**src/rtl/bit_align_ctrl.sv**
```systemverilog
// Multi-lane alignment sequencer: tries auto pattern-detect on each bit_align lane,
// falls back to a manual 0..23 shift sweep, and records per-lane lock and shift.
module bit_align_ctrl #(
  parameter int NUM_LANES     = 4,
  parameter int SETTLE_CYCLES = 4,
  parameter int LOCK_COUNT    = 8,
  parameter int VERIFY_WINDOW = 32
) (
  input  logic                   clk,
  input  logic                   data_rst,
  input  logic                   start,
  input  logic [NUM_LANES-1:0]   lane_align_done,
  input  logic [5*NUM_LANES-1:0] lane_shift_in,
  output logic [NUM_LANES-1:0]   lane_align_start,
  output logic [NUM_LANES-1:0]   lane_align_to_fclk,
  output logic [5*NUM_LANES-1:0] lane_extra_shift,
  output logic                   busy,
  output logic                   done,
  output logic [NUM_LANES-1:0]   lock_mask,
  output logic [5*NUM_LANES-1:0] locked_shift,
  output logic                   all_locked
);

  typedef enum logic [2:0] {
    IDLE, AUTO_SETTLE, AUTO_VERIFY, SWEEP_SETTLE, SWEEP_VERIFY, CAPTURE, NEXT, DONE
  } state_t;

  localparam int              LW          = (NUM_LANES > 1) ? $clog2(NUM_LANES) : 1;
  localparam logic [LW-1:0]   LAST_LANE   = LW'(NUM_LANES - 1);
  localparam logic [LW-1:0]   LANE_ONE    = LW'(1);
  localparam logic [15:0]     SETTLE_LAST = 16'(SETTLE_CYCLES - 1);
  localparam logic [15:0]     LOCK_TGT    = 16'(LOCK_COUNT);
  localparam logic [15:0]     WIN_TGT     = 16'(VERIFY_WINDOW);
  localparam logic [4:0]      MAX_SHIFT   = 5'd23;

  state_t         state_q, state_d;
  logic [LW-1:0]  lane_q, lane_d;
  logic [4:0]     sweep_q, sweep_d;
  logic [15:0]    settle_q, settle_d, lock_q, lock_d, win_q, win_d;
  logic           fail_lane, lane_active_d;
  logic [NUM_LANES-1:0] mask_d;
  logic [4:0]     shift_in_arr [NUM_LANES];
  logic [4:0]     extra_q      [NUM_LANES];
  logic [4:0]     locked_q     [NUM_LANES];

  for (genvar g = 0; g < NUM_LANES; g++) begin : g_pack
    assign shift_in_arr[g]          = lane_shift_in[5*g +: 5];
    assign lane_extra_shift[5*g +: 5] = extra_q[g];
    assign locked_shift[5*g +: 5]     = locked_q[g];
  end

  always_ff @(posedge clk or posedge data_rst) begin
    if (data_rst) begin
      state_q  <= IDLE;
      lane_q   <= '0;
      sweep_q  <= '0;
      settle_q <= '0;
      lock_q   <= '0;
      win_q    <= '0;
    end else begin
      state_q  <= state_d;
      lane_q   <= lane_d;
      sweep_q  <= sweep_d;
      settle_q <= settle_d;
      lock_q   <= lock_d;
      win_q    <= win_d;
    end
  end

  // Success is tested before window expiry so a lock on the last window cycle wins.
  always_comb begin
    state_d   = state_q;
    lane_d    = lane_q;
    sweep_d   = sweep_q;
    settle_d  = settle_q;
    lock_d    = lock_q;
    win_d     = win_q;
    fail_lane = 1'b0;
    case (state_q)
      IDLE: if (start) begin
        state_d  = AUTO_SETTLE;
        lane_d   = '0;
        sweep_d  = '0;
        settle_d = '0;
      end
      AUTO_SETTLE, SWEEP_SETTLE: begin
        if (settle_q == SETTLE_LAST) begin
          state_d  = (state_q == AUTO_SETTLE) ? AUTO_VERIFY : SWEEP_VERIFY;
          settle_d = '0;
          lock_d   = '0;
          win_d    = '0;
        end else begin
          settle_d = settle_q + 16'd1;
        end
      end
      AUTO_VERIFY, SWEEP_VERIFY: begin
        lock_d = lane_align_done[lane_q] ? lock_q + 16'd1 : '0;
        win_d  = win_q + 16'd1;
        if (lock_d == LOCK_TGT) begin
          state_d = CAPTURE;
        end else if (win_d == WIN_TGT) begin
          settle_d = '0;
          if (state_q == AUTO_VERIFY) begin
            state_d = SWEEP_SETTLE;
            sweep_d = '0;
          end else if (sweep_q != MAX_SHIFT) begin
            state_d = SWEEP_SETTLE;
            sweep_d = sweep_q + 5'd1;
          end else begin
            state_d   = NEXT;
            fail_lane = 1'b1;
          end
        end
      end
      CAPTURE: state_d = NEXT;
      NEXT: begin
        if (lane_q == LAST_LANE) begin
          state_d = DONE;
        end else begin
          lane_d   = lane_q + LANE_ONE;
          settle_d = '0;
          state_d  = AUTO_SETTLE;
        end
      end
      DONE:    state_d = IDLE;
      default: state_d = IDLE;
    endcase
  end

  always_comb begin
    mask_d        = lock_mask;
    lane_active_d = (state_d == AUTO_SETTLE) || (state_d == AUTO_VERIFY) ||
                    (state_d == SWEEP_SETTLE) || (state_d == SWEEP_VERIFY);
    if (state_q == IDLE && start)  mask_d = '0;
    else if (state_q == CAPTURE)   mask_d[lane_q] = 1'b1;
    else if (fail_lane)            mask_d[lane_q] = 1'b0;
  end

  // Outputs are registered from the next-state decode; idle lanes keep their mode/shift.
  always_ff @(posedge clk or posedge data_rst) begin
    if (data_rst) begin
      lane_align_start   <= '0;
      lane_align_to_fclk <= '0;
      busy               <= 1'b0;
      done               <= 1'b0;
      lock_mask          <= '0;
      all_locked         <= 1'b0;
      for (int i = 0; i < NUM_LANES; i++) begin
        extra_q[i]  <= '0;
        locked_q[i] <= '0;
      end
    end else begin
      busy             <= (state_d != IDLE) && (state_d != DONE);
      done             <= (state_d == DONE);
      lane_align_start <= '0;
      if (lane_active_d) lane_align_start[lane_d] <= 1'b1;
      if (state_d == AUTO_SETTLE || state_d == AUTO_VERIFY) begin
        lane_align_to_fclk[lane_d] <= 1'b0;
        extra_q[lane_d]            <= '0;
      end else if (state_d == SWEEP_SETTLE || state_d == SWEEP_VERIFY) begin
        lane_align_to_fclk[lane_d] <= 1'b1;
        extra_q[lane_d]            <= sweep_d;
      end
      lock_mask  <= mask_d;
      all_locked <= &mask_d;
      if (state_q == IDLE && start) begin
        for (int i = 0; i < NUM_LANES; i++) locked_q[i] <= '0;
      end else if (state_q == CAPTURE) begin
        locked_q[lane_q] <= shift_in_arr[lane_q];
      end else if (fail_lane) begin
        locked_q[lane_q] <= '0;
      end
    end
  end

endmodule

```
**config.mk**
```make
export PLATFORM = ihp-sg13g2
export DESIGN_NAME = bit_align_ctrl
export DESIGN_NICKNAME = d
export VERILOG_FILES = /design/src/rtl/bit_align_ctrl.sv
export SDC_FILE = /design/constraint.sdc
export NUM_CORES = 1
export LEC_CHECK = 0
export ABC_AREA = 0
export BUFFER_PORTS_ARGS = -buffer_cell sg13g2_buf_1
export CAP_MARGIN = 20
export CORE_AREA = 20 20 177 180
export CTS_BUF_LIST = sg13g2_buf_8
export DETAILED_ROUTE_END_ITERATION = 8
export DIE_AREA = 0 0 197 200
export PLACE_DENSITY_LB_ADDON = 0.2
export SLEW_MARGIN = 10
export SYNTH_ARGS = -nofsm -noshare
export SYNTH_HDL_FRONTEND = slang
export SYNTH_SLANG_ARGS = --single-unit
```
**constraint.sdc**
```tcl
create_clock -name clk -period 3.3 [get_ports clk]
set_input_delay 0.165 -clock clk [delete_from_list [all_inputs] [get_ports clk]]
set_output_delay 0.165 -clock clk [all_outputs]
set_load 0.1 [all_outputs]
```
**ihp-sg13g2_excerpts/config.mk**
```make
# From ihp-sg13g2/config.mk (excerpt)
# A value set with ?= is a default, which the design's own settings replace.
export DONT_USE_CELLS += \
sg13g2_lgcp_1 \
sg13g2_sighold \
sg13g2_slgcp_1 \
sg13g2_dfrbp_2
export MIN_ROUTING_LAYER    ?= Metal2
export MAX_ROUTING_LAYER    ?= Metal5
```
**ihp-sg13g2_excerpts/tech.lef**
```lef
# From ihp-sg13g2/lef/sg13g2_tech.lef (excerpt)
LAYER Metal1
  TYPE ROUTING ;
  DIRECTION HORIZONTAL ;
  PITCH 0.42 ;
  WIDTH 0.16 ;
END Metal1
LAYER Metal2
  TYPE ROUTING ;
  DIRECTION VERTICAL ;
  PITCH 0.48 ;
  WIDTH 0.20 ;
END Metal2
LAYER Metal3
  TYPE ROUTING ;
  DIRECTION HORIZONTAL ;
  PITCH 0.42 ;
  WIDTH 0.20 ;
END Metal3
LAYER Metal4
  TYPE ROUTING ;
  DIRECTION VERTICAL ;
  PITCH 0.48 ;
  WIDTH 0.20 ;
END Metal4
LAYER Metal5
  TYPE ROUTING ;
  DIRECTION HORIZONTAL ;
  PITCH 0.42 ;
  WIDTH 0.20 ;
END Metal5
# From ihp-sg13g2/lef/sg13g2_stdcell.lef (excerpt)
SITE CoreSite
  CLASS CORE ;
  SIZE 0.48 BY 3.78 ;
END CoreSite
```
**ihp-sg13g2_excerpts/setRC.tcl**
```tcl
# From ihp-sg13g2/setRC.tcl (excerpt)
# kohm/um and pF/um, for estimates until the routed wires are extracted.
set_layer_rc -layer Metal2 -resistance 2.53519E-03 -capacitance 1.69121E-04
set_layer_rc -layer Metal3 -resistance 1.54329E-03 -capacitance 1.82832E-04
set_layer_rc -layer Metal4 -resistance 6.31424E-04 -capacitance 1.66454E-04
set_layer_rc -layer Metal5 -resistance 6.84051E-04 -capacitance 8.57431E-05
set_wire_rc -signal -resistance 2.07259E-03 -capacitance 1.73072E-04
set_wire_rc -clock -resistance 2.48603E-03 -capacitance 1.44812E-04
```
**ihp-sg13g2_excerpts/cells.lib**
```liberty
/* Parts of the Liberty data used for synthesis and timing (excerpt, values as in the source). It
   holds, for a selection of cell families, the type with the most instances after synthesis of run
   1. It also covers part of the worst setup path after layout of run 1. Some of that path's arcs
   have their delay table, in full. Further tables are examples, with their first few index points
   only. Other cells, attributes and tables are omitted. */
/* ihp-sg13g2/lib/sg13g2_stdcell_typ_1p20V_25C.lib */
library (sg13g2_stdcell_typ_1p20V_25C) {
  delay_model : table_lookup;
  capacitive_load_unit (1,pf);
  leakage_power_unit : "1pW";
  time_unit : "1ns";
  voltage_unit : "1V";
  nom_temperature : 25;
  nom_voltage : 1.2;
  operating_conditions (sg13g2_stdcell_typ_1p20V_25C) {
    process : 1;
    temperature : 25;
    voltage : 1.2;
  }
  power_lut_template (POWER_7x7ds1) {
    variable_1 : input_transition_time;
    variable_2 : total_output_net_capacitance;
  }
  lu_table_template (TIMING_DELAY_7x7ds1) {
    variable_1 : input_net_transition;
    variable_2 : total_output_net_capacitance;
  }
  power_lut_template (passive_POWER_7x1ds1) {
    variable_1 : input_transition_time;
  }
  cell (sg13g2_a21oi_1) {
    area : 9.072;
    cell_leakage_power : 114.477;
    pin (Y) {
      direction : "output";
      function : "!((A1*A2)+B1)";
      max_capacitance : 0.3;
    }
    pin (A1) {
      direction : "input";
      capacitance : 0.00301392;
    }
    pin (A2) {
      direction : "input";
      capacitance : 0.00304949;
    }
    pin (B1) {
      direction : "input";
      capacitance : 0.00287829;
    }
  }
  cell (sg13g2_dfrbpq_1) {
    area : 48.9888;
    cell_leakage_power : 510.516;
    pin (Q) {
      direction : "output";
      function : "IQ";
      max_capacitance : 0.3;
      timing () {
        related_pin : "CLK";
        timing_sense : non_unate;
        timing_type : rising_edge;
        cell_rise (TIMING_DELAY_7x7ds1) {
          index_1 ("0.0186, 0.0966, 0.174, 0.3294, 0.6408, 1.263, 2.5074");
          index_2 ("0.001, 0.0234, 0.039, 0.0648, 0.108, 0.18, 0.3");
          values ( \
            "0.156312, 0.221556, 0.264872, 0.336742, 0.456284, 0.655461, 0.98727", \
            "0.193883, 0.259702, 0.303134, 0.374646, 0.494267, 0.693571, 1.02603", \
            "0.219552, 0.28525, 0.328671, 0.400172, 0.519756, 0.718981, 1.05283", \
            "0.258003, 0.323679, 0.367198, 0.438686, 0.558207, 0.75734, 1.0894", \
            "0.313349, 0.378983, 0.422406, 0.494019, 0.613563, 0.812697, 1.14462", \
            "0.389671, 0.455303, 0.498808, 0.570266, 0.689911, 0.889149, 1.22102", \
            "0.492522, 0.55849, 0.601935, 0.673454, 0.793027, 0.992345, 1.32417" \
          );
        }
      }
    }
    pin (CLK) {
      direction : "input";
      capacitance : 0.00276968;
      internal_power () {
        rise_power (passive_POWER_7x1ds1) {
          index_1 ("0.0186, 0.0966, 0.174");
          values ( \
            "0.0110468, 0.0106605, 0.0106869" \
          );
        }
      }
    }
    pin (D) {
      direction : "input";
      capacitance : 0.00141962;
    }
    pin (RESET_B) {
      direction : "input";
      capacitance : 0.00508666;
    }
    ff (IQ,IQN) {
      clear : "RESET_B'";
      clocked_on : "CLK";
      next_state : "D";
    }
  }
  cell (sg13g2_nand2_1) {
    area : 7.2576;
    cell_leakage_power : 81.2456;
    pin (Y) {
      direction : "output";
      function : "!(A*B)";
      max_capacitance : 0.3;
    }
    pin (A) {
      direction : "input";
      capacitance : 0.00288593;
    }
    pin (B) {
      direction : "input";
      capacitance : 0.00297812;
    }
  }
  cell (sg13g2_nand4_1) {
    area : 10.8864;
    pin (Y) {
      direction : "output";
      function : "!(A*B*C*D)";
      max_capacitance : 0.3;
      timing () {
        related_pin : "C";
        timing_sense : negative_unate;
        timing_type : combinational;
        cell_fall (TIMING_DELAY_7x7ds1) {
          index_1 ("0.0186, 0.0966, 0.174, 0.3294, 0.6408, 1.263, 2.5074");
          index_2 ("0.001, 0.0234, 0.039, 0.0648, 0.108, 0.18, 0.3");
          values ( \
            "0.0791897, 0.257114, 0.379621, 0.581898, 0.920276, 1.48483, 2.42468", \
            "0.10484, 0.287102, 0.410026, 0.612881, 0.951772, 1.51633, 2.45636", \
            "0.122763, 0.31317, 0.436788, 0.639716, 0.978718, 1.5433, 2.48382", \
            "0.149237, 0.359991, 0.487556, 0.692292, 1.03187, 1.59691, 2.53813", \
            "0.184844, 0.43981, 0.57861, 0.793643, 1.13878, 1.70466, 2.64554", \
            "0.231357, 0.56474, 0.728882, 0.968928, 1.3381, 1.91894, 2.86522", \
            "0.305536, 0.750595, 0.96008, 1.24848, 1.67121, 2.30329, 3.28792" \
          );
        }
      }
    }
    pin (A) {
      direction : "input";
      capacitance : 0.00287103;
    }
    pin (B) {
      direction : "input";
      capacitance : 0.00301034;
    }
    pin (C) {
      direction : "input";
      capacitance : 0.00302907;
    }
    pin (D) {
      direction : "input";
      capacitance : 0.00299934;
    }
  }
  cell (sg13g2_nor2_1) {
    area : 7.2576;
    cell_leakage_power : 82.9235;
    pin (Y) {
      direction : "output";
      function : "!(A+B)";
      max_capacitance : 0.3;
    }
    pin (A) {
      direction : "input";
      capacitance : 0.00304068;
    }
    pin (B) {
      direction : "input";
      capacitance : 0.00291906;
    }
  }
  cell (sg13g2_o21ai_1) {
    area : 9.072;
    cell_leakage_power : 126.64;
    pin (Y) {
      direction : "output";
      function : "!((A1+A2)*B1)";
      max_capacitance : 0.3;
      internal_power () {
        related_pin : "B1";
        rise_power (POWER_7x7ds1) {
          index_1 ("0.0186, 0.0966");
          index_2 ("0.001, 0.0234");
          values ( \
            "0.00172614, 0.00224959", \
            "0.00156982, 0.00200902" \
          );
        }
      }
    }
    pin (A1) {
      direction : "input";
      capacitance : 0.00337155;
    }
    pin (A2) {
      direction : "input";
      capacitance : 0.0033406;
    }
    pin (B1) {
      direction : "input";
      capacitance : 0.00320963;
    }
  }
}
```
Use of the excerpt's cells after synthesis of run 1
- cells by type (cell type ; number ; area of all instances (µm²)):
    dfrbpq_1 ; 113 ; 5535.7
    o21ai_1 ; 83 ; 753.0
    nor2_1 ; 69 ; 500.8
    nand2_1 ; 53 ; 384.7
    a21oi_1 ; 41 ; 372.0
    nand4_1 ; 11 ; 119.8
    types not in the excerpt (28) ; 255 ; 2921.9
    all cells ; 625 ; 10587.8

Worst setup path after layout of run 1, arc by arc
Loads are pin plus wire capacitance. Wire resistance can move a delay away from a plain table lookup.
- path type: reg2reg
- launch clock arrival: 0.2985 ns
- arcs (cell type ; timing arc ; edges ; wire delay to the input (ns) ; slew at the input (ns) ; fanout ; output load (pF) ; arc delay (ns) ; arrival at the output (ns)):
    dfrbpq_1 ; CLK to Q ; rise to rise ; 0.0000 ; 0.0244 ; 6 ; 0.0256 ; 0.2304 ; 0.5290
    and4_1 ; B to X ; rise to rise ; 0.0003 ; 0.1098 ; 5 ; 0.0182 ; 0.2251 ; 0.7543
    nand4_1 ; C to Y ; rise to fall ; 0.0002 ; 0.0970 ; 6 ; 0.0367 ; 0.3911 ; 1.1456
    mux2_1 ; S to X ; fall to fall ; 0.0013 ; 0.4204 ; 1 ; 0.0036 ; 0.2167 ; 1.3636
    a221oi_1 ; A2 to Y ; fall to rise ; 0.0000 ; 0.0389 ; 2 ; 0.0123 ; 0.2270 ; 1.5906
    xor2_1 ; A to X ; rise to rise ; 0.0002 ; 0.2126 ; 4 ; 0.0184 ; 0.2454 ; 1.8362
    nand3b_1 ; C to Y ; rise to fall ; 0.0001 ; 0.1882 ; 7 ; 0.0437 ; 0.3804 ; 2.2167
    mux2_1 ; S to X ; fall to rise ; 0.0008 ; 0.3776 ; 1 ; 0.0043 ; 0.2154 ; 2.4329
- arrival time: 2.4330 ns
- data required time: 3.4800 ns
- slack: 1.0471 ns

==> flow_summary.toml, run 1 <==
[floorplan]
die_y_um = 200
taps = 0
start_util_pct = 43.7
die_area_sq_um = 39400
dieWidth_um = 197
rows = 41
placeableCoreArea_sq_um = 24300
pin_count = 82

[timing]
finalCritPeriodShare_pct = 68.3
tightest_slew_ns = 0.535
final_hold_viol_count = 0
skew_ns = 0.00851
hold-worst-slack_ns = 0.0604
min_period_ns = 2.25
slew_violations = 0
drv_fanout = 1
setup_viol = 0
postLayoutSetupSlackWorst_ns = 1.05
max_freq_ghz = 0.444
tns_ns = 0
rsz0062_at_grt = "false"
slew_headroom_pct = 78.7

[global_route]
antenna_found_initial = 0
overflow = 0
grt_pass1_wl_mm = 32.7
grt_max_degree = 17
grt_pass1_vias = 5124
grtUsageTotal_pct = 7.04

[final_layout]
utilization_pct = 50.3
layout_common_cells = "buf_1 (123), dfrbpq_1 (113), o21ai_1 (83), nor2_1 (69), nand2_1 (53)"
finalInstanceArea_sq_um = 12200
num_antenna_cells = 0
drive_gt1_share_pct = 7.20
syn2layout_area_growth_pct = 15.2
nNetsFinal = 778
layout_commonest_cell = "buf_1"
finalNonFillerCells = 764

[clocking]
clkTransAtPathRegs_ns = 0.03
cts_sinks = 113
cts_hold_buf = 0
post-cts-setup-buffers = 0
cts-root-buf = "buf_8"
clockBufferDepth = 3
numCtsBuffers = 49
cts_tree = "done"
cts-resized-gates = 0
h-tree-depth = 5
clkLatencyLatePin_ns = 0.30

[placement]
dpl_worst_slack_ns = 1.09
numPortBuffers = 81
post_dp_cell_area_sq_um = 11000
dp.cells = 700
gp_congestion = 0.551
hpwl_mm = 14.9

[logic_synthesis]
yosys_register_bits = 113
ys_seq_area_share_pct = 52.3
ys_types = 34
syn-num-nets = 652
avgSynthCellArea_sq_um = 16.9
ys_warn_count = 1
syn_area_sq_um = 10600
synthCells = 625

[route]
drt_iter0_markers = 216
wl_metal4_um = 533
antenna_left = 0
vias = 4931
drc = 0
wl_metal3_mm = 8.97
first_pass_iters = 4
vias_per_cell = 6.45
avgRoutedWirePerCell_um = 26.7
wl_metal2_mm = 10.9
drt_wl_total_mm = 20.4

[hold_path]
min_path_type = "in -> reg"

[outcome]
outcome = "finished, violations left"
violations = "fanout limit"

[critical_path]
cp.arrival_ns = 2.43
cp-end-kind = "flop"
r2r_slack_ns = 1.05
path_class = "reg -> reg"
required_ns = 3.48
crit_path_start_kind = "flop"
worstPathMaxFanout = 7

[power_and_ir_drop]
p_leak_nw = 813
power.density_nw_per_um2 = 358
finalPower_mw = 4.37
irDropWorstVdd_mv = 8.48

[flow_run]
max_cap_violations = 0
## sequential cells by signal, summed over array words and instances (netlist names)
signal,cells
lane_q,2
lock_mask,4
lane_align_start,4
done,1
state_q,3
sweep_q,5
locked_shift,20
lane_align_to_fclk,4
win_q,16
all_locked,1
lane_extra_shift,20
busy,1
settle_q,16
lock_q,16
## cell usage after synthesis (all sizes together)
library cell,number,area [sq um]
a21oi,41,372
or4,2,29.0
nor4,12,142
a22oi,28,304
xor2,2,29.0
xnor2,5,72.6
a21o,13,165
nand3b,3,38.1
nor2b,6,54.4
or2,5,45.4
inv,16,87.1
and3,5,63.5
nand2b,11,105
mux2,27,490
mux4,1,38.1
and4,12,174
a221oi,4,58.1
o21ai,83,753
nor3,7,70.8
nand3,24,218
nand4,11,120
dfrbpq,113,5540
buf,49,526
and2,21,191
nand2,54,396
nor2,70,512
## worst max-delay path, stage by stage, from the launching register on
cell	delay [ns]
dfrbpq_1	0.23
and4_1	0.23
nand4_1	0.39
mux2_1	0.22
a221oi_1	0.23
xor2_1	0.25
nand3b_1	0.38
mux2_1	0.22
## layer usage
layer / GRT usage (%) / part of all wire [%] / vias to the layer above
Metal1: - / - / 2555
Metal2: 17.6 / 53 / 2271
Metal3: 11.3 / 44 / 103
Metal4: 0.0343 / 2.6 / 2
Metal5: 0 / 0.049 / -
## kinds of logic (layout without fill, tap and decap cells)
family,after synthesis,count (layout),synth area share [%]
multiplexers,28,28,4.99
buffers and inverters,65,204,5.79
AND/OR/NAND/NOR,243,243,20.4
AO/OA/AOI/OAI,169,169,15.6
flip-flops,113,113,52.3
XOR/XNOR,7,7,0.960
## final cells by class
class                           instances  area, sq um
Sequential cell                       113         5540
Clock buffer                           49         1160
Inverter                               16         87.1
Clock inverter                         15         81.6
Multi-Input combinational cell        447         4440
Timing Repair Buffer                  124          902
Fill cell                            1420        12000
## report_power, final
group,total (mW),internal (mW),switching (mW)
registers,2.07,2.00,0.0699
logic,0.686,0.205,0.481
clock network,1.61,1.10,0.515
## path summary, 6_finish.rpt
path	cells after the start	endpoint	from
setup reg to reg	7	lane_extra_shift[10]	win_q[1]
hold reg to reg	1	settle_q[15]	settle_q[15]
setup / recovery	7	lane_extra_shift[10]	win_q[1]
max in group asynchronous	6	settle_q[8]	data_rst
min in group asynchronous	2	lock_mask[1]	data_rst
hold / removal	3	locked_shift[9]	lane_shift_in[9]
No activity file was read; power rests on OpenSTA's default activity.
==> run 2: changes to the inputs <==
- ABC_AREA: 0 -> 1
- CORE_AREA: 20 20 177 180 -> 20 20 179 182
- DIE_AREA: 0 0 197 200 -> 0 0 199 202
- clock period: 3.3 -> 1.82 ns (I/O delays scaled with it)
==> run 2 against run 1 <==
  * The flow finishes with violations (fanout limit, setup timing)
  * Global-route usage up 1.0 points
  * Sequential share of layout area decreased by 7.4 points
  * Flip-flop and latch count is the same
  * Critical path depth increased by 12
  * First-iteration DRC count up 52%
  * Synthesized cell count rose by 20%
  * Non-clock buffer count rose by 177
  * Largest power group unchanged
  * Highest routed layer is now Metal4
==> flow_summary.toml, run 2 <==
[timing]
tightest_slew_ns = 0.445
postLayoutSetupSlackWorst_ns = -0.576
hold-worst-slack_ns = 0.107
rsz0062_at_grt = "true"
final_hold_viol_count = 0
slew_headroom_pct = 82.3
skew_ns = 0.00801
slew_violations = 0
min_period_ns = 2.40
finalCritPeriodShare_pct = 132
setup_viol = 77
max_freq_ghz = 0.417
tns_ns = -33.11
drv_fanout = 1

[logic_synthesis]
yosys_register_bits = 113
synth_ff_type = "dfrbpq_1"
ys_warn_count = 1
synth_top_area_share_pct = 50.8
synth_common_cells = "nand2_1 (166), dfrbpq_1 (113), inv_1 (105)"
synth.most_common_cell = "nand2_1"
ys_seq_area_share_pct = 50.8
syn_area_sq_um = 10900
synth.area.top_cells = "dfrbpq_1 (51%), nand2_1 (11%), o21ai_1 (7.4%)"
syn-num-nets = 780
synth_largest_area_cell = "dfrbpq_1"
ys_types = 27
avgSynthCellArea_sq_um = 14.5
synthCells = 753

[power_and_ir_drop]
p_leak_nw = 742
clock_power_share_pct = 28.4
p_sw_share_pct = 29.7
power.density_nw_per_um2 = 700
power_frac_seq_pct = 42.2
irDropWorstVdd_mv = 24.8
power.switching_mw = 3.03
power_frac_comb_pct = 29.4
p_int_mw = 7.18
finalPower_mw = 10.2

[final_layout]
layout_commonest_cell = "buf_1"
drive_gt1_share_pct = 13.9
num-fill-cells = 1405
nNetsFinal = 1109
layout_common_cells = "buf_1 (267), nand2_1 (146), inv_1 (115), dfrbpq_1 (109), o21ai_1 (89)"
syn2layout_area_growth_pct = 33.8
regArea_sq_um = 5540
utilization_pct = 58.0
num_antenna_cells = 0
multi_input_area_sq_um = 4790

[global_route]
grtUsageTotal_pct = 8.06
grt_pass1_wl_mm = 38.5
overflow = 0
grt_pass1_vias = 6167
grt_max_degree = 17
antenna_found_initial = 0

[floorplan]
die_area_sq_um = 40200
die_y_um = 202
pin_count = 82
dieWidth_um = 199
rows = 42
placeableCoreArea_sq_um = 25100
start_util_pct = 43.3
taps = 0

[placement]
gp_congestion = 0.543
hpwl_mm = 17.7
numPortBuffers = 81
dpl_worst_slack_ns = -0.717

[critical_path]
r2r-end = "lane_align_to_fclk[0]"
cp-end-kind = "flop"
required_ns = 1.98
cp.arrival_ns = 2.56
crit_path_start_kind = "flop"
reg2reg_from = "win_q[1]"
worstPathMaxFanout = 4
r2r_cells = 19
r2r_slack_ns = -0.58
path_class = "reg -> reg"

[route]
avgRoutedWirePerCell_um = 21.7
wl_metal4_um = 845
drc = 0
wl_metal2_mm = 12.9
drt_iter0_markers = 328
first_pass_iters = 4
drt_wl_total_mm = 23.7
wl_metal3_mm = 10.0
vias = 6027
vias_per_cell = 5.50
antenna_left = 0

[outcome]
outcome = "finished, violations left"
violations = "fanout limit, setup timing"

[clocking]
numCtsBuffers = 49
clockBufferDepth = 3
cts_tree = "done"
cts_hold_buf = 0
h-tree-depth = 5
clkTransAtPathRegs_ns = 0.02
cts-root-buf = "buf_8"
cts_sinks = 113
clkLatencyLatePin_ns = 0.30

[hold_path]
min_path_type = "in -> async"

[flow_run]
max_cap_violations = 0
run 2: cell count changes in the layout (fill, tap and decap cells not counted), sizes merged, moves of 7 or more:
cell   before  now
nand3      24   46
a21o       13    1
nor2       70   63
and4       12    0
nand2      54  175
buf       173  350
a22oi      28   11
inv        31  120
mux2       27   20
and2       21    3
run 2: stage by stage:
| stage | area (sq um) | std cells |
|---|---|---|
| after global routing | 14600 | 1095 |
| after CTS | 14500 | 1088 |
| after detailed placement | 12800 | 1001 |
| final | 14600 | 1095 |
| after floorplan | 11000 | 753 |
| after global placement | 12800 | 1001 |
run 2: how the worst max path moves through the flow:
stage,startpoint,endpoint,cells past startpoint
3_5_place_dp,win_q[1],lane_extra_shift[12],19
3_3_place_gp,win_q[1],lane_extra_shift[18],19
6_report,win_q[1],lane_align_to_fclk[0],19
4_1_cts,win_q[1],lane_extra_shift[18],18
2_1_floorplan,lock_q[1],lane_extra_shift[16],17
5_1_grt,lock_q[2],lane_align_to_fclk[0],22
run 2: timing repair:
item                       CTS  global route
gates resized for setup     53            13
pin swaps                   26            12
setup endpoints to repair   78            87
setup buffers               25            14
run 2: area by class of cell:
type	instances	area share (%)
Clock buffer	49	7.93
Clock inverter	15	0.560
Timing Repair Buffer	301	16.7
Sequential cell	113	38.0
Multi-Input combinational cell	512	32.8
Inverter	105	3.98
run 2: kinds of logic after synthesis:
kind of cell,after synthesis,share of synthesized area (%)
xor+xnor,12,1.60
compound gates,138,11.7
mux,20,3.33
flops,113,50.8
buf+inv,128,6.99
simple gates,342,25.6
run 2: routing by layer:
metal,part of all wire [%],global-route usage [%],vias to the layer above
Metal5,0,0,-
Metal4,3.6,0.0761,0
Metal3,42,12.3,159
Metal2,54,20.7,2643
Metal1,-,-,3225
run 2: power by group through the flow:
stage                     Sequential [mW]  Combinational [mW]  Clock [mW]
final                                4.31                3.00        2.90
after CTS                            4.31                2.98        2.93
after global placement               4.31                2.58           0
after detailed placement             4.33                2.64           0
after global routing                 4.35                3.27        3.07
after floorplan                      4.90                1.29           0
run 2: critical path, stage by stage, from the launching register on:
cell      delay, ns
dfrbpq_2       0.19
nand2_2        0.06
nor3_2         0.11
nand4_1        0.17
nor3_2         0.18
nand4_1        0.23
xnor2_1        0.15
nor2b_2        0.17
nand4_1        0.18
nand2_2        0.08
nand2_2        0.07
nand2_2        0.04
nand2_2        0.06
nor2_2         0.07
buf_2          0.09
xnor2_1        0.09
buf_2          0.11
nor2b_2        0.09
nand2_2        0.07
o21ai_1        0.06
==> run 3: changes to the inputs <==
- SKIP_CTS_REPAIR_TIMING: not set -> 1
==> run 3 against run 2 <==
  * The flow still finishes with violations (fanout limit, setup timing)
  * Die area is the same
  * Clock skew down 0.0018 ns
  * Combinational power increased by 2%
  * Count of clock-buffer cells in the layout stayed put
  * Sequential power hardly changed
  * First-iteration DRC count up 2.1%
  * Fmax shrank 2.3%
  * Worst setup slack worse by 0.057 ns
  * Register-to-register slack got worse by 0.06 ns
  * Non-clock buffer count decreased by 9
  * Clock power hardly changed
  * Critical path type unchanged
  * Largest power group unchanged
==> flow_summary.toml, run 3 (synthesis gave the netlist of run 2 again) <==
[outcome]
outcome = "finished, violations left"
violations = "fanout limit, setup timing"

[critical_path]
required_ns = 1.98
path_delay_family = "simple AND/OR/NAND/NOR gates"
path_cells = "nand2_2 -> nor3_2 -> nand4_1 -> nor3_2 -> nand3_1 -> nor3_2 -> xnor2_1 -> nand4_1 -> nand2_1 -> nand2_2 -> nand2_2 -> nand2_2 -> nor2_2 -> buf_1 -> xnor2_1 -> buf_8 -> nand2_2 -> buf_8 -> o21ai_1"
cp.arrival_ns = 2.61
crit_path_start_kind = "flop"
max_stage_delay_ns = 0.19
worstPathMaxFanout = 8
cp-end-kind = "flop"
slowest_stage = "xnor2_1"
cpMostUsedCell = "nand2_2"
path_class = "reg -> reg"
worst-path-buf-inv = 3
cp.depth = 19
r2r_cells = 19

[power_and_ir_drop]
clock_power_share_pct = 28.2
p_int_mw = 7.22
p_leak_nw = 744
power_frac_seq_pct = 42.0
power.density_nw_per_um2 = 707
power_frac_comb_pct = 29.8
finalPower_mw = 10.3
irDropWorstVdd_mv = 19.7
power.switching_mw = 3.06
p_sw_share_pct = 29.7

[route]
drc = 0
wl_metal4_um = 772
wl_metal2_mm = 12.7
avgRoutedWirePerCell_um = 21.7
vias_per_cell = 5.55
vias = 6030
first_pass_iters = 4
antenna_left = 0
wl_metal3_mm = 10.0
drt_wl_total_mm = 23.6
drt_iter0_markers = 335

[floorplan]
taps = 0
rows = 42
pin_count = 82
start_util_pct = 43.3
die_area_sq_um = 40200
placeableCoreArea_sq_um = 25100
die_y_um = 202
dieWidth_um = 199

[clocking]
clkLatencyLatePin_ns = 0.30
cts_sinks = 113
h-tree-depth = 5
cts-root-buf = "buf_8"
clockBufferDepth = 3
clkTransAtPathRegs_ns = 0.02
cts_tree = "done"
numCtsBuffers = 49

[placement]
numPortBuffers = 81
dpl_worst_slack_ns = -0.717
post_dp_cell_area_sq_um = 12800
gp_congestion = 0.543
hpwl_mm = 17.7

[final_layout]
layout_commonest_cell = "buf_1"
layout_common_cells = "buf_1 (262), nand2_1 (139), inv_1 (117), dfrbpq_1 (109), o21ai_1 (89)"
num_antenna_cells = 0
nNetsFinal = 1100
drive_gt1_share_pct = 14.1
finalInstanceArea_sq_um = 14500
syn2layout_area_growth_pct = 33.5

[timing]
skew_ns = 0.00622
postLayoutSetupSlackWorst_ns = -0.633
final_hold_viol_count = 0
drv_fanout = 1
rsz0062_at_grt = "true"
setup_viol = 76
tightest_slew_ns = 0.447
min_period_ns = 2.45
max_freq_ghz = 0.408
slew_violations = 0
finalCritPeriodShare_pct = 135
slew_headroom_pct = 82.2

[global_route]
overflow = 0
grt_pass1_wl_mm = 37.2
grt_pass1_vias = 6004
grt_max_degree = 17
antenna_found_initial = 0
grtUsageTotal_pct = 7.81

[hold_path]
min_path_type = "in -> async"

[flow_run]
max_cap_violations = 0
-- run 3: cell count changes in the layout (fill, tap and decap cells not counted), sizes merged --
cell | previous run | this run
buf | 350 | 341
-- run 3: worst paths after layout --
kind,startpoint,endpoint,slack [ns]
worst max-delay path,win_q[0],lane_extra_shift[18],-0.63
worst min register to register,lane_extra_shift[1],lane_extra_shift[1],0.28
worst max register to register,win_q[0],lane_extra_shift[18],-0.63
max in group asynchronous,data_rst,lane_extra_shift[10],1.07
min in group clk,lane_shift_in[7],locked_shift[7],0.25
worst min-delay path,data_rst,locked_shift[8],0.11
-- run 3: metal layers --
| layer | global-route usage, % | part of all wire (%) |
|---|---|---|
| Metal5 | 0 | 0 |
| Metal4 | 0.0435 | 3.3 |
| Metal3 | 12.1 | 43 |
| Metal2 | 19.9 | 54 |
-- run 3: worst register-to-register path: cells and delay by family, from the launching register on --
kind                   cells  stage delay (ns)
AND/OR/NAND/NOR           13             1.45
XOR/XNOR                   2             0.30
buffers and inverters      3             0.29
flip-flops                 1             0.18
AO/OA/AOI/OAI              1             0.09
-- run 3: power by group through the flow --
stage / Combinational, mW / Clock [mW] / Sequential [mW]
final: 3.06 / 2.90 / 4.31
after CTS: 2.66 / 2.93 / 4.30
after floorplan: 1.29 / 0 / 4.90
after global placement: 2.58 / 0 / 4.31
after detailed placement: 2.64 / 0 / 4.33
after global routing: 3.32 / 3.07 / 4.36
-- run 3: final cells by class --
cell class | count | area [sq um]
clock buffer | 49 | 1160
clock inverter | 15 | 81.6
fill | 1407 | 10600
inverter | 105 | 577
multi-input combinational | 512 | 4800
sequential | 113 | 5540
timing repair buffer | 292 | 2390
-- run 3: stage by stage --
step / setup TNS [ns] / hold WS [ns] / util (%) / cells
2_1_floorplan: -24.41 / 0.268 / - / 753
3_3_place_gp: -36.16 / 0.276 / 51.0 / 1001
3_5_place_dp: -40.59 / 0.280 / 51.0 / 1001
4_1_cts: -42.23 / 0.115 / 55.9 / 1065
5_1_grt: -55.56 / 0.124 / 57.8 / 1086
6_report: -37.27 / 0.108 / 57.8 / 1086
